### config.mk
export PLATFORM = asap7
export DESIGN_NAME = matrix_host_loader
export DESIGN_NICKNAME = d
export VERILOG_FILES = /design/src/rtl/matrix_host_loader.sv
export SDC_FILE = /design/constraint.sdc
export NUM_CORES = 1
export LEC_CHECK = 0
export ABC_CLOCK_PERIOD_IN_PS = 460
export BUFFER_PORTS_ARGS = -buffer_cell BUFx4_ASAP7_75t_R
export CAP_MARGIN = 10
export CORE_ASPECT_RATIO = 0.7
export CORE_MARGIN = 1.5
export CORE_UTILIZATION = 40
export CORNER = BC
export CTS_CLUSTER_SIZE = 24
export DETAILED_ROUTE_END_ITERATION = 7
export PLACE_DENSITY = 0.58
export SLEW_MARGIN = 20
export SYNTH_ARGS = -nofsm -noshare
export SYNTH_HDL_FRONTEND = slang
export SYNTH_SLANG_ARGS = --single-unit
export TNS_END_PERCENT = 20
### constraint.sdc
# times in ps, capacitances in fF
create_clock -name clk -period 460 [get_ports clk]
set_input_delay 138 -clock clk [delete_from_list [all_inputs] [get_ports clk]]
set_output_delay 138 -clock clk [all_outputs]
set_load 2 [all_outputs]
### src/rtl/matrix_host_loader.sv
// matrix_host_loader: host-side sequencer for the matrix multiplier engine.
// Takes one job descriptor plus a byte stream, programs dims and values into
// the engine, requests a run, waits for ready under a watchdog, then opens
// the result read window. Every output comes straight from a flop.
module matrix_host_loader #(
  parameter int TIMEOUT   = 4096,
  parameter int RD_CYCLES = 64
) (
  input  logic       clk,
  input  logic       rst,
  // job descriptor
  input  logic       cfg_valid,
  output logic       cfg_ready,
  input  logic [2:0] cfg_m1x,
  input  logic [2:0] cfg_m1y,
  input  logic [2:0] cfg_m2x,
  input  logic [2:0] cfg_m2y,
  // element byte stream
  input  logic       s_valid,
  output logic       s_ready,
  input  logic [7:0] s_data,
  // engine programming interface
  output logic [2:0] M1Xin,
  output logic [2:0] M1Yin,
  output logic [2:0] M2Xin,
  output logic [2:0] M2Yin,
  output logic       program_dim,
  output logic       program_val,
  output logic [7:0] data_in,
  output logic       start,
  input  logic       ready,
  output logic       result_read_ready,
  // status
  output logic       busy,
  output logic       done,
  output logic       err
);

  localparam int WD_W = $clog2(TIMEOUT + 1);
  localparam int RD_W = $clog2(RD_CYCLES + 1);
  localparam logic [WD_W-1:0] WD_LAST = WD_W'(TIMEOUT);
  localparam logic [RD_W-1:0] RD_LAST = RD_W'(RD_CYCLES - 1);

  typedef enum logic [2:0] {IDLE, DIM, LOAD, RUN, DRAIN} state_t;

  typedef struct packed {
    logic [2:0] m1x;
    logic [2:0] m1y;
    logic [2:0] m2x;
    logic [2:0] m2y;
  } dims_t;

  state_t          state, state_d;
  dims_t           dims, dims_d, cfg_dims;
  logic            cfg_ok;
  logic [6:0]      cfg_total;
  logic [6:0]      total, total_d;
  logic [6:0]      elem_cnt, elem_cnt_d, elem_nxt;
  logic            dim_cnt, dim_cnt_d;
  logic [WD_W-1:0] wd, wd_d;
  logic [RD_W-1:0] rd_cnt, rd_cnt_d;
  logic [7:0]      data_in_d;
  logic            program_dim_d, program_val_d, start_d, rrr_d, done_d, err_d;

  assign cfg_dims  = {cfg_m1x, cfg_m1y, cfg_m2x, cfg_m2y};
  // Inner dimensions must agree and no dimension may be empty.
  assign cfg_ok    = (cfg_m1x != 3'd0) && (cfg_m1y != 3'd0) &&
                     (cfg_m2x != 3'd0) && (cfg_m2y != 3'd0) &&
                     (cfg_m1y == cfg_m2x);
  // Byte count of both operands; 7*7 + 7*7 = 98 fits in 7 bits.
  assign cfg_total = 7'(cfg_m1x) * 7'(cfg_m1y) + 7'(cfg_m2x) * 7'(cfg_m2y);
  assign elem_nxt  = elem_cnt + 7'd1;

  // Dims are driven from the latched descriptor and survive the return to
  // IDLE; only a new accepted descriptor or reset changes them.
  assign {M1Xin, M1Yin, M2Xin, M2Yin} = dims;

  // Next-state and next-output logic; strobes default low every cycle.
  always_comb begin
    state_d       = state;
    dims_d        = dims;
    total_d       = total;
    elem_cnt_d    = elem_cnt;
    dim_cnt_d     = dim_cnt;
    wd_d          = wd;
    rd_cnt_d      = rd_cnt;
    data_in_d     = data_in;
    program_dim_d = 1'b0;
    program_val_d = 1'b0;
    start_d       = 1'b0;
    rrr_d         = 1'b0;
    done_d        = 1'b0;
    err_d         = 1'b0;
    case (state)
      IDLE: begin
        if (cfg_valid) begin
          if (cfg_ok) begin
            dims_d        = cfg_dims;
            total_d       = cfg_total;
            elem_cnt_d    = 7'd0;
            dim_cnt_d     = 1'b0;
            program_dim_d = 1'b1;
            state_d       = DIM;
          end else begin
            err_d = 1'b1;
          end
        end
      end
      // program_dim was raised on entry; hold it one more cycle.
      DIM: begin
        if (!dim_cnt) begin
          program_dim_d = 1'b1;
          dim_cnt_d     = 1'b1;
        end else begin
          state_d = LOAD;
        end
      end
      // s_ready is high for the whole state, so s_valid alone is a transfer.
      LOAD: begin
        if (s_valid) begin
          data_in_d     = s_data;
          program_val_d = 1'b1;
          elem_cnt_d    = elem_nxt;
          if (elem_nxt == total) begin
            wd_d    = '0;
            state_d = RUN;
          end
        end
      end
      // First RUN cycle raises start; ready only counts once start is up,
      // and it beats a watchdog expiry on the same edge.
      RUN: begin
        if (start && ready) begin
          rd_cnt_d = '0;
          rrr_d    = 1'b1;
          state_d  = DRAIN;
        end else if (wd == WD_LAST) begin
          err_d   = 1'b1;
          state_d = IDLE;
        end else begin
          wd_d    = wd + 1'b1;
          start_d = 1'b1;
        end
      end
      // Read window was opened on entry; close it after RD_CYCLES cycles.
      DRAIN: begin
        if (rd_cnt == RD_LAST) begin
          done_d  = 1'b1;
          state_d = IDLE;
        end else begin
          rd_cnt_d = rd_cnt + 1'b1;
          rrr_d    = 1'b1;
        end
      end
      default: state_d = IDLE;
    endcase
  end

  // State, counters and all outputs registered; handshake flags follow
  // the next state so they line up with the state they describe.
  always_ff @(posedge clk) begin
    if (rst) begin
      state             <= IDLE;
      dims              <= '0;
      total             <= '0;
      elem_cnt          <= '0;
      dim_cnt           <= 1'b0;
      wd                <= '0;
      rd_cnt            <= '0;
      data_in           <= '0;
      program_dim       <= 1'b0;
      program_val       <= 1'b0;
      start             <= 1'b0;
      result_read_ready <= 1'b0;
      done              <= 1'b0;
      err               <= 1'b0;
      cfg_ready         <= 1'b1;
      s_ready           <= 1'b0;
      busy              <= 1'b0;
    end else begin
      state             <= state_d;
      dims              <= dims_d;
      total             <= total_d;
      elem_cnt          <= elem_cnt_d;
      dim_cnt           <= dim_cnt_d;
      wd                <= wd_d;
      rd_cnt            <= rd_cnt_d;
      data_in           <= data_in_d;
      program_dim       <= program_dim_d;
      program_val       <= program_val_d;
      start             <= start_d;
      result_read_ready <= rrr_d;
      done              <= done_d;
      err               <= err_d;
      cfg_ready         <= (state_d == IDLE);
      s_ready           <= (state_d == LOAD);
      busy              <= (state_d != IDLE);
    end
  end

endmodule

### Word level (Yosys, flattened, before mapping)

Cells that the tools add are included.

* output and inout port bits: 29
* word-level logic and storage cells: 110
* register bits: 67

* muxes and demuxes: 39
* bitwise gates (word level): 3
* reduce and logical (&&, ||, !) cells: 25
* $add $sub $neg: 4
* equal/unequal tests: 17
* multiply operators: 2

Operators by type and width (number)
* $mux W13: 4
* $mux W7: 5
* $pmux W7 S2: 2
* $pmux W13 S2: 1
* $mux W3: 8
* $ne A2 B2 Y1 const B: 8
* $pmux W3 S5: 1
* $reduce_bool A3 Y1: 5
* $add A7 B1 Y7 const B: 2
* $mux W1: 14
* $add A13 B1 Y13 const B: 1
* $eq A13 B13 Y1 const B: 1
* $mul A3 B3 Y6: 2
* $eq A3 B2 Y1 const B: 3
* $reduce_and A3 Y1: 3
* $pmux W1 S2: 4
* $reduce_bool A2 Y1: 4
* $add A6 B6 Y7: 1
* $eq A7 B6 Y1 const B: 1
* $eq A7 B7 Y1: 1
* $logic_not A3 Y1: 2
* $logic_and A1 B1 Y1: 5
* $reduce_and A5 Y1: 1
* $reduce_and A4 Y1: 1
* other kinds (7): 10

### Longest topological paths before layout

Gate-level depths: netlist of the first run.

* word-level depth: 9
* gate-level depth with buffers: 14
* gate-level depth less buffers: 13

### Least setup slack after synthesis of the first run

No wires, ideal clock.

* path type: input port to flip-flop
* start point: in cfg_m2x[1]
* end point: reg total[5]
* slack: -18.4 ps
* library setup time: 10.1 ps
* buffers on the path: 1
* data required time: 449.9 ps
* stages: 14
* arrival: 468.3 ps
* cells stage by stage: BUFx2 -> NAND2x1 -> INVx1 -> FAx1 -> INVx1 -> FAx1 -> INVx1 -> FAx1 -> NOR3x1 -> FAx1 -> FAx1 -> XOR2x2 -> XNOR2x2 -> OA211x2

* longest elaborated chain between the ends: 5
* elaborated cells between the ends (all ways): 8
* classes of those cells: add/sub (1); mul (1); eq/ne (1); reduce/logical (5)

RTL lines
* start: declaration: line 16 `input logic [2:0] cfg_m2x,`
* branches (longest 5 deep; another with $add A6 B6 Y7)
* end signal: assignment: line 183 `total <= total_d;`
* end: declaration: line 57 `logic [6:0] total, total_d;`

Parallel ways; which one is timed is not known.
A chain may end at the register's enable or synchronous reset.

### Final worst setup path of the first run

* start point: in cfg_m2y[1]
* end point: reg total[5]

* longest elaborated chain between the ends: 4
* elaborated cells between the ends (all ways): 6
* classes of those cells: add/sub (1); mul (1); reduce/logical (4)

RTL lines
* start: declaration: line 17 `input logic [2:0] cfg_m2y,`
* branches (longest 4 deep; another with $add A6 B6 Y7)

Parallel ways; which one is timed is not known.

==> flow_metrics.tcl, run 1 <==
set metrics [dict create \
    crit_top_cell "FAx1" \
    synth_cells 450 \
    min_period_ps 404 \
    gp_congestion 0.526 \
    detailed_place_hpwl_um 756 \
    vias_per_cell 6.79 \
    vias 3966 \
    std_cell_rows 36 \
    yosysWarnings 1 \
    fmax_mhz 2480 \
    dieArea_um2 222 \
    grtUsageTotal 0.0592 \
    path_class "primary input to flop" \
    syn_area_per_cell_um2 0.125 \
    arrival_ps 448 \
    core_area_um2 138 \
    cts.sinks 67 \
    mostFrequentLayoutCells "71 x INVx1, 67 x DFFHQNx1, 62 x BUFx4, 36 x NAND2x1, 36 x OA211x2" \
    crit_slowest_cell "FAx1" \
    routed_wl_um 1050 \
    cts-resized-gates 0 \
    worst_pin_slew_ps 87.0 \
    cts.path.max_buffers 2 \
    powerDensity_nw_per_um2 7820 \
    ys.flop_type "DFFHQNx1" \
    hold_viol_final 0 \
    hold_path_class "flop to flop" \
    portBuffers 53 \
    outcome "complete, no violations" \
    fin_hold_ws_ps 37.5 \
    overflow 0 \
    final_nets 540 \
    setup_violations 0 \
    slowest_delay_ps 31 \
    ys_ff_latch 67 \
    grt_pass1_vias 3765 \
    grt_max_degree 46 \
    area_growth_pct 16.5 \
    rsz0062_at_grt "false" \
    drt_iter0_markers 100 \
    crit_fanout 2 \
    synth.yosys.seq_area_share 0.347 \
    synth_top_cell_by_area "DFFHQNx1" \
    final.setup.tns_ps 0 \
    dpl-instance-area_um2 63.4 \
    fin_area_um2 65.5 \
    io_pins 54 \
    ir_worst_vdd_mv 2.31 \
    grt_first_pass_wirelength_um 1750 \
    syn_nets 483 \
    max_slew_margin 0.728 \
    fin_crit_sh 0.877 \
    crit_chain "BUFx4 > NAND2x2 > INVx2 > FAx1 > INVx1 > FAx1 > INVx1 > FAx1 > BUFx3 > NOR3x1 > FAx1 > FAx1 > XOR2x2 > XNOR2x2 > OA211x2" \
    clk_root_buffer_cell "BUFx4" \
    synth_area_um2 56.3 \
    start_util 0.409 \
    drtPass1Iterations 3 \
    htreeDepth 3 \
    synthDistinctLibCells 38 \
    dieHeight_um 12.9 \
    n_antenna_cell 0 \
    finClkSkew_ps 2.49 \
    cts_tree "built" \
    worst_setup_path_end_kind "flop" \
    synthArstFlopShare 0 \
    report.final.slew_viol_count 0 \
    wl_per_cell_um 1.79 \
    clk_latency_ps 46 \
    drive_gt1_frac 0.418 \
    required_ps 504 \
    fp.dieW_um 17.2 \
    synthDominantCellAreaShare 0.347 \
    nFillCells 701 \
    cts_made_buffers 9 \
    power.leakage_nw 45.8 \
    synth_area_leaders "DFFHQNx1 35%, OA211x2 7.5%, NAND2x1 5.8%" \
    cts_hold_buf 0 \
    critPathLaunchType "primary input" \
    final_common_cell "INVx1" \
    drc 0 \
    path_clk_slew_ps 17 \
    ant_nets 0 \
    postCtsSetupRepairBufs 0 \
    cap_violations 0 \
]
[worst paths after layout]
path,from,endpoint,slack [ps],cells past startpoint
min reg2reg,rd_cnt[6]$_SDFFE_PP0P_,rd_cnt[6]$_SDFFE_PP0P_,38,1
max,cfg_m2y[1],total[5]$_SDFFE_PP0P_,56,15
min,rd_cnt[6]$_SDFFE_PP0P_,rd_cnt[6]$_SDFFE_PP0P_,38,1
max reg2reg,state[2]$_SDFF_PP0_,busy$_SDFF_PP0_,205,7
[routing by layer]
metal	GRT usage	routed length (um)	vias to the layer above
M1	-	-	1588
M2	0.143	475	2158
M3	0.107	461	179
M4	0.0245	77	41
M5	0.0156	33	0
M6	0	0	0
M7	0	0	-
[per-stage QoR]
stage | std cells | util | power [W] | setup WS (ps)
4_1_cts | 584 | 0.477 | 0.000516 | 57.6
5_1_grt | 584 | 0.477 | 0.000525 | 46.1
3_5_place_dp | 568 | 0.461 | 0.000321 | 1.73
3_3_place_gp | 568 | 0.461 | 0.000320 | 2.92
6_report | 584 | 0.477 | 0.000512 | 56.4
2_1_floorplan | 450 | - | 0.000297 | 1.23
[flip-flops by register name (all words and copies together), names as in the netlist, 3 cells and up]
| signal | flops |
|---|---|
| M1Xin | 3 |
| M1Yin | 3 |
| M2Xin | 3 |
| M2Yin | 3 |
| data_in | 8 |
| elem_cnt | 7 |
| rd_cnt | 7 |
| state | 3 |
| total | 7 |
| wd | 13 |
[cell usage after synthesis, types with 5 or more instances]
cell type  instances
INVx1             72
XOR2x2             7
AOI21x1           10
AO32x1             8
OR2x2             14
BUFx2             17
XNOR2x2           17
OA21x2            11
NOR2x1            22
NAND2x1           37
OAI21x1            6
OR3x1             13
AO21x1            21
AND3x1             9
AND4x1             5
OA211x2           36
DFFHQNx1          67
AND2x2            30
FAx1               8
[area by class of cell]
type / count / area [um^2] / area share
Multi-Input combinational cell: 288 / 31.7 / 0.483
Sequential cell: 67 / 19.5 / 0.298
Timing Repair Buffer: 69 / 6.87 / 0.105
Inverter: 72 / 3.16 / 0.0483
Tap cell: 72 / 2.10 / 0.0320
Clock buffer: 15 / 2.08 / 0.0318
Clock inverter: 1 / 0.102 / 0.00156
[kinds of logic (layout without fill, tap and decap cells)]
group,Yosys count,after routing,synth area share
buffers and inverters,95,157,0.0915
DFF,67,67,0.347
adders and majority gates,11,11,0.0360
xor gates and xnor gates,25,25,0.0715
and+or+nand+nor,151,151,0.251
AOI/OAI and AO/OA,101,101,0.203
[worst max-delay path: cells and delay by family]
kind	cells	cell delay (ps)
compound gates	1	21
buf+inv	5	72
xor+xnor	2	54
simple gates	2	23
fa+ha+maj	5	138
[report_power, final]
group / switching [W] / leakage, nW / internal (W)
registers: 0.00000246 / 11.0 / 0.000224
clock network: 0.0000831 / 1.85 / 0.000117
logic: 0.0000393 / 32.9 / 0.0000461
(Power assumes the default switching activity.)
==> inputs of run 2 (changes only) <==
--- a/config.mk
+++ b/config.mk
@@ -14,7 +14,7 @@
 export CORNER = BC
 export CTS_CLUSTER_SIZE = 24
 export DETAILED_ROUTE_END_ITERATION = 7
-export PLACE_DENSITY = 0.58
+export GPL_ROUTABILITY_DRIVEN = 0
 export SLEW_MARGIN = 20
 export SYNTH_ARGS = -nofsm -noshare
 export SYNTH_HDL_FRONTEND = slang
==> flow_metrics.tcl, run 2 (synthesis gave the netlist of run 1 again) <==
set metrics [dict create \
    io_pins 54 \
    wl_per_cell_um 1.77 \
    rsz0062_at_grt "false" \
    cts_tree "built" \
    pwr-share-clk 0.366 \
    place_inst 567 \
    largest_registers "wd (13), data_in (8)" \
    start_util 0.409 \
    p_sw_w 0.000118 \
    setup_violations 0 \
    path_delay_family "adder cells" \
    fmax_mhz 2460 \
    path_class "primary input to flop" \
    vias 3959 \
    path_clk_slew_ps 16 \
    report.final.slew_viol_count 0 \
    drtPass1Iterations 3 \
    power.leakage_nw 45.3 \
    n_antenna_cell 0 \
    worstHoldStart "rd_cnt[6]$_SDFFE_PP0P_" \
    dieArea_um2 222 \
    dieHeight_um 12.9 \
    cts-resized-gates 0 \
    std_cell_rows 36 \
    regArea_um2 19.5 \
    outcome "complete, no violations" \
    clk_latency_ps 46 \
    clk_root_buffer_cell "BUFx4" \
    critPathLaunchType "primary input" \
    crit_slowest_cell "FAx1" \
    hold_viol_final 0 \
    final_common_cell "INVx1" \
    r2r_slack_ps 188 \
    postCtsSetupRepairBufs 0 \
    rr_endpoint "s_ready$_SDFF_PP0_" \
    required_ps 503 \
    internal_power_w 0.000373 \
    final_nets 539 \
    cap_violations 0 \
    grt_first_pass_wirelength_um 1710 \
    crit_top_cell "FAx1" \
    worst_pin_slew_ps 94.6 \
    cts.sinks 67 \
    nFillCells 725 \
    comb_power_share 0.171 \
    detailed_place_hpwl_um 756 \
    crit_fanout 2 \
    cts_hold_buf 0 \
    drt_iter0_markers 163 \
    overflow 0 \
    ant_nets 0 \
    fin_crit_sh 0.882 \
    largest_reg_flops 13 \
    ir_worst_vdd_mv 2.08 \
    area_growth_pct 15.7 \
    cts_made_buffers 9 \
    portBuffers 53 \
    worst_setup_path_end_kind "flop" \
    pwr-share-seq 0.463 \
    cp.buffers_inverters 5 \
    finClkSkew_ps 2.93 \
    r2r-start "state[2]$_SDFF_PP0_" \
    regMostFlops "wd" \
    core_area_um2 138 \
    routed_wl_um 1030 \
    fin_area_um2 65.1 \
    arrival_ps 449 \
    path_depth 15 \
    mostFrequentLayoutCells "71 x INVx1, 67 x DFFHQNx1, 62 x BUFx4, 36 x NAND2x1, 36 x OA211x2" \
    drc 0 \
    dpl-instance-area_um2 63.2 \
    whs_path_depth 1 \
    hold_end "rd_cnt[6]$_SDFFE_PP0P_" \
    cts.path.max_buffers 2 \
    grtUsageTotal 0.0586 \
    drive_gt1_frac 0.415 \
    crit_chain "BUFx4 > NAND2x2 > INVx2 > FAx1 > INVx1 > FAx1 > INVx1 > FAx1 > BUFx3 > NOR3x1 > FAx1 > FAx1 > XOR2x2 > XNOR2x2 > OA211x2" \
    grt_pass1_vias 3652 \
    max_slew_margin 0.705 \
    powerDensity_nw_per_um2 7540 \
    final.setup.tns_ps 0 \
    slowest_delay_ps 31 \
    swShare 0.240 \
    htreeDepth 3 \
    hold_path_class "flop to flop" \
    grt_max_degree 35 \
    min_period_ps 406 \
    reg2regPathDepth 6 \
    fp.dieW_um 17.2 \
    vias_per_cell 6.81 \
    fin_cells 581 \
    multi_input_area_um2 31.7 \
]
[run 2: cell type report]
type | count | area share
tap | 72 | 0.0323
inverter | 72 | 0.0486
sequential | 67 | 0.300
clock buffer | 14 | 0.0291
multi-input combinational | 288 | 0.487
timing repair buffer | 68 | 0.103
[run 2: layer usage]
layer / wire length (um) / GRT usage / up-vias
M7: 0 / 0 / -
M6: 0 / 0 / 0
M5: 34 / 0.0177 / 0
M4: 86 / 0.0257 / 45
M3: 438 / 0.101 / 171
M2: 472 / 0.144 / 2160
M1: - / - / 1583
[run 2: power by group through the flow]
stage               clock [W]  combinational, W  sequential, W
global route         0.000189         0.0000881       0.000227
CTS                  0.000183         0.0000847       0.000227
global placement            0         0.0000843       0.000235
floorplan                   0         0.0000621       0.000235
finish               0.000180         0.0000840       0.000227
detailed placement          0         0.0000844       0.000235
[run 2: stage by stage]
step                hold slack [ps]  power [W]  utilization  setup WS, ps
floorplan                      35.6   0.000297            -          1.23
global placement               36.8   0.000319        0.460          1.15
detailed placement             37.3   0.000319        0.460         0.140
CTS                            37.6   0.000494        0.473          54.9
global route                   40.1   0.000504        0.473          40.3
finish                         38.0   0.000491        0.473          54.2
[run 2: how the worst max path moves through the flow]
stage,endpoint,start,slack [ps]
after global routing,total[5]$_SDFFE_PP0P_,cfg_m2y[1],40
after CTS,total[5]$_SDFFE_PP0P_,cfg_m2y[1],55
after floorplan,total[5]$_SDFFE_PP0P_,cfg_m2x[1],1
after detailed placement,total[5]$_SDFFE_PP0P_,cfg_m2y[1],0.1
after global placement,total[5]$_SDFFE_PP0P_,cfg_m2y[1],1
final,total[5]$_SDFFE_PP0P_,cfg_m2y[1],54
[run 2: worst register-to-register path, stage delays in order, from the launching register on]
cell and delay, ps:
DFFHQNx1 59, INVx1 21, OR4x1 60, AO221x1 39, OA31x2 31, OA211x2 41, AND2x2 18
==> inputs of run 3 (changes only) <==
--- a/config.mk
+++ b/config.mk
@@ -15,6 +15,7 @@
 export CTS_CLUSTER_SIZE = 24
 export DETAILED_ROUTE_END_ITERATION = 7
 export GPL_ROUTABILITY_DRIVEN = 0
+export RECOVER_POWER = 25
 export SLEW_MARGIN = 20
 export SYNTH_ARGS = -nofsm -noshare
 export SYNTH_HDL_FRONTEND = slang
==> flow_metrics.tcl, run 3 (synthesis gave the netlist of run 1 again) <==
set metrics [dict create \
    outcome "complete, no violations" \
    vias 3941 \
    drive_gt1_frac 0.415 \
    final_common_cell "INVx1" \
    clk_root_buffer_cell "BUFx4" \
    powerDensity_nw_per_um2 7540 \
    grt_first_pass_wirelength_um 1710 \
    wl_per_cell_um 1.78 \
    std_cell_rows 36 \
    required_ps 503 \
    cts_made_buffers 9 \
    finClkSkew_ps 3.11 \
    htreeDepth 3 \
    cts.sinks 67 \
    grtUsageTotal 0.0586 \
    max_slew_margin 0.705 \
    drc 0 \
    fmax_mhz 2470 \
    fp.dieW_um 17.2 \
    path_class "primary input to flop" \
    critPathLaunchType "primary input" \
    vias_per_cell 6.78 \
    regMostFlops "wd" \
    final.setup.tns_ps 0 \
    worstHoldStart "rd_cnt[6]$_SDFFE_PP0P_" \
    r2r_slack_ps 188 \
    whs_path_depth 1 \
    dieArea_um2 222 \
    ir_worst_vdd_mv 2.07 \
    dieHeight_um 12.9 \
    r2r-start "state[2]$_SDFF_PP0_" \
    portBuffers 53 \
    fin_hold_ws_ps 38.0 \
    area_growth_pct 15.7 \
    min_period_ps 406 \
    ant_nets 0 \
    postCtsSetupRepairBufs 0 \
    rsz0062_at_grt "false" \
    largest_registers "wd (13), data_in (8)" \
    drt_iter0_markers 151 \
    io_pins 54 \
    path_clk_slew_ps 16 \
    rr_endpoint "s_ready$_SDFF_PP0_" \
    largest_reg_flops 13 \
    overflow 0 \
    drtPass1Iterations 3 \
    reg2regPathDepth 6 \
    cts.path.max_buffers 2 \
    mostFrequentLayoutCells "71 x INVx1, 67 x DFFHQNx1, 61 x BUFx4, 36 x NAND2x1, 36 x OA211x2" \
    hold_end "rd_cnt[6]$_SDFFE_PP0P_" \
    cap_violations 0 \
    hold_path_class "flop to flop" \
    start_util 0.409 \
    clk_latency_ps 47 \
    setup_violations 0 \
    worst_pin_slew_ps 94.4 \
    grt_max_degree 35 \
    arrival_ps 449 \
    cts_tree "built" \
    final_nets 539 \
    detailed_place_hpwl_um 756 \
    worst_setup_path_end_kind "flop" \
    fin_crit_sh 0.882 \
    power.leakage_nw 45.2 \
    report.final.slew_viol_count 0 \
    cts_hold_buf 0 \
    hold_viol_final 0 \
    core_area_um2 138 \
    crit_fanout 2 \
    routed_wl_um 1030 \
    grt_pass1_vias 3652 \
    n_antenna_cell 0 \
    cts-resized-gates 0 \
]
-- run 3: cell types whose count changed in the layout (fill, tap and decap cells not counted) --
cell | before | now
BUFx3 | 15 | 14
BUFx4 | 62 | 61
BUFx2 | 1 | 3
-- run 3: where the power goes --
part / total [W] / leakage, nW / switching [W] / internal [W]
registers: 0.000227 / 11.0 / 0.00000247 / 0.000224
clock network: 0.000179 / 1.59 / 0.0000763 / 0.000103
logic: 0.0000838 / 32.6 / 0.0000389 / 0.0000449
-- run 3: worst max path at each step --
stage | start | endpoint | depth (start not counted)
after floorplan | cfg_m2x[1] | total[5]$_SDFFE_PP0P_ | 14
after global placement | cfg_m2y[1] | total[5]$_SDFFE_PP0P_ | 15
after detailed placement | cfg_m2y[1] | total[5]$_SDFFE_PP0P_ | 15
after CTS | cfg_m2y[1] | total[5]$_SDFFE_PP0P_ | 15
after global routing | cfg_m2y[1] | total[5]$_SDFFE_PP0P_ | 15
final | cfg_m2y[1] | total[5]$_SDFFE_PP0P_ | 15
-- run 3: final cells by class --
class | instances | area, um^2
clock buffers | 14 | 1.90
fillers | 727 | 72.5
inverters | 72 | 3.16
multi-input cells | 288 | 31.7
flip-flops and latches | 67 | 19.5
well taps | 72 | 2.10
repair buffers | 68 | 6.68
-- run 3: worst max-delay path, stage by stage --
cell and delay [ps]:
BUFx4 17, NAND2x2 10, INVx2 9, FAx1 29, INVx1 14, FAx1 30, INVx1 14, FAx1 31
BUFx3 18, NOR3x1 13, FAx1 24, FAx1 23, XOR2x2 31, XNOR2x2 24, OA211x2 21
-- run 3: stage by stage --
stage / power [W] / instance area, um^2 / cells / setup slack [ps] / util
6_report: 0.000490 / 65.1 / 581 / 54.4 / 0.473
5_1_grt: 0.000504 / 65.1 / 581 / 40.1 / 0.473
4_1_cts: 0.000494 / 65.1 / 581 / 54.9 / 0.473
3_5_place_dp: 0.000319 / 63.2 / 567 / 0.140 / 0.460
3_3_place_gp: 0.000319 / 63.2 / 567 / 1.15 / 0.460
2_1_floorplan: 0.000297 / 56.4 / 450 / 1.23 / -
-- run 3: metal layers --
metal  wire [um]  global-route usage
M7             0                   0
M6             0                   0
M5            34              0.0177
M4            85              0.0257
M3           444               0.101
M2           468               0.144
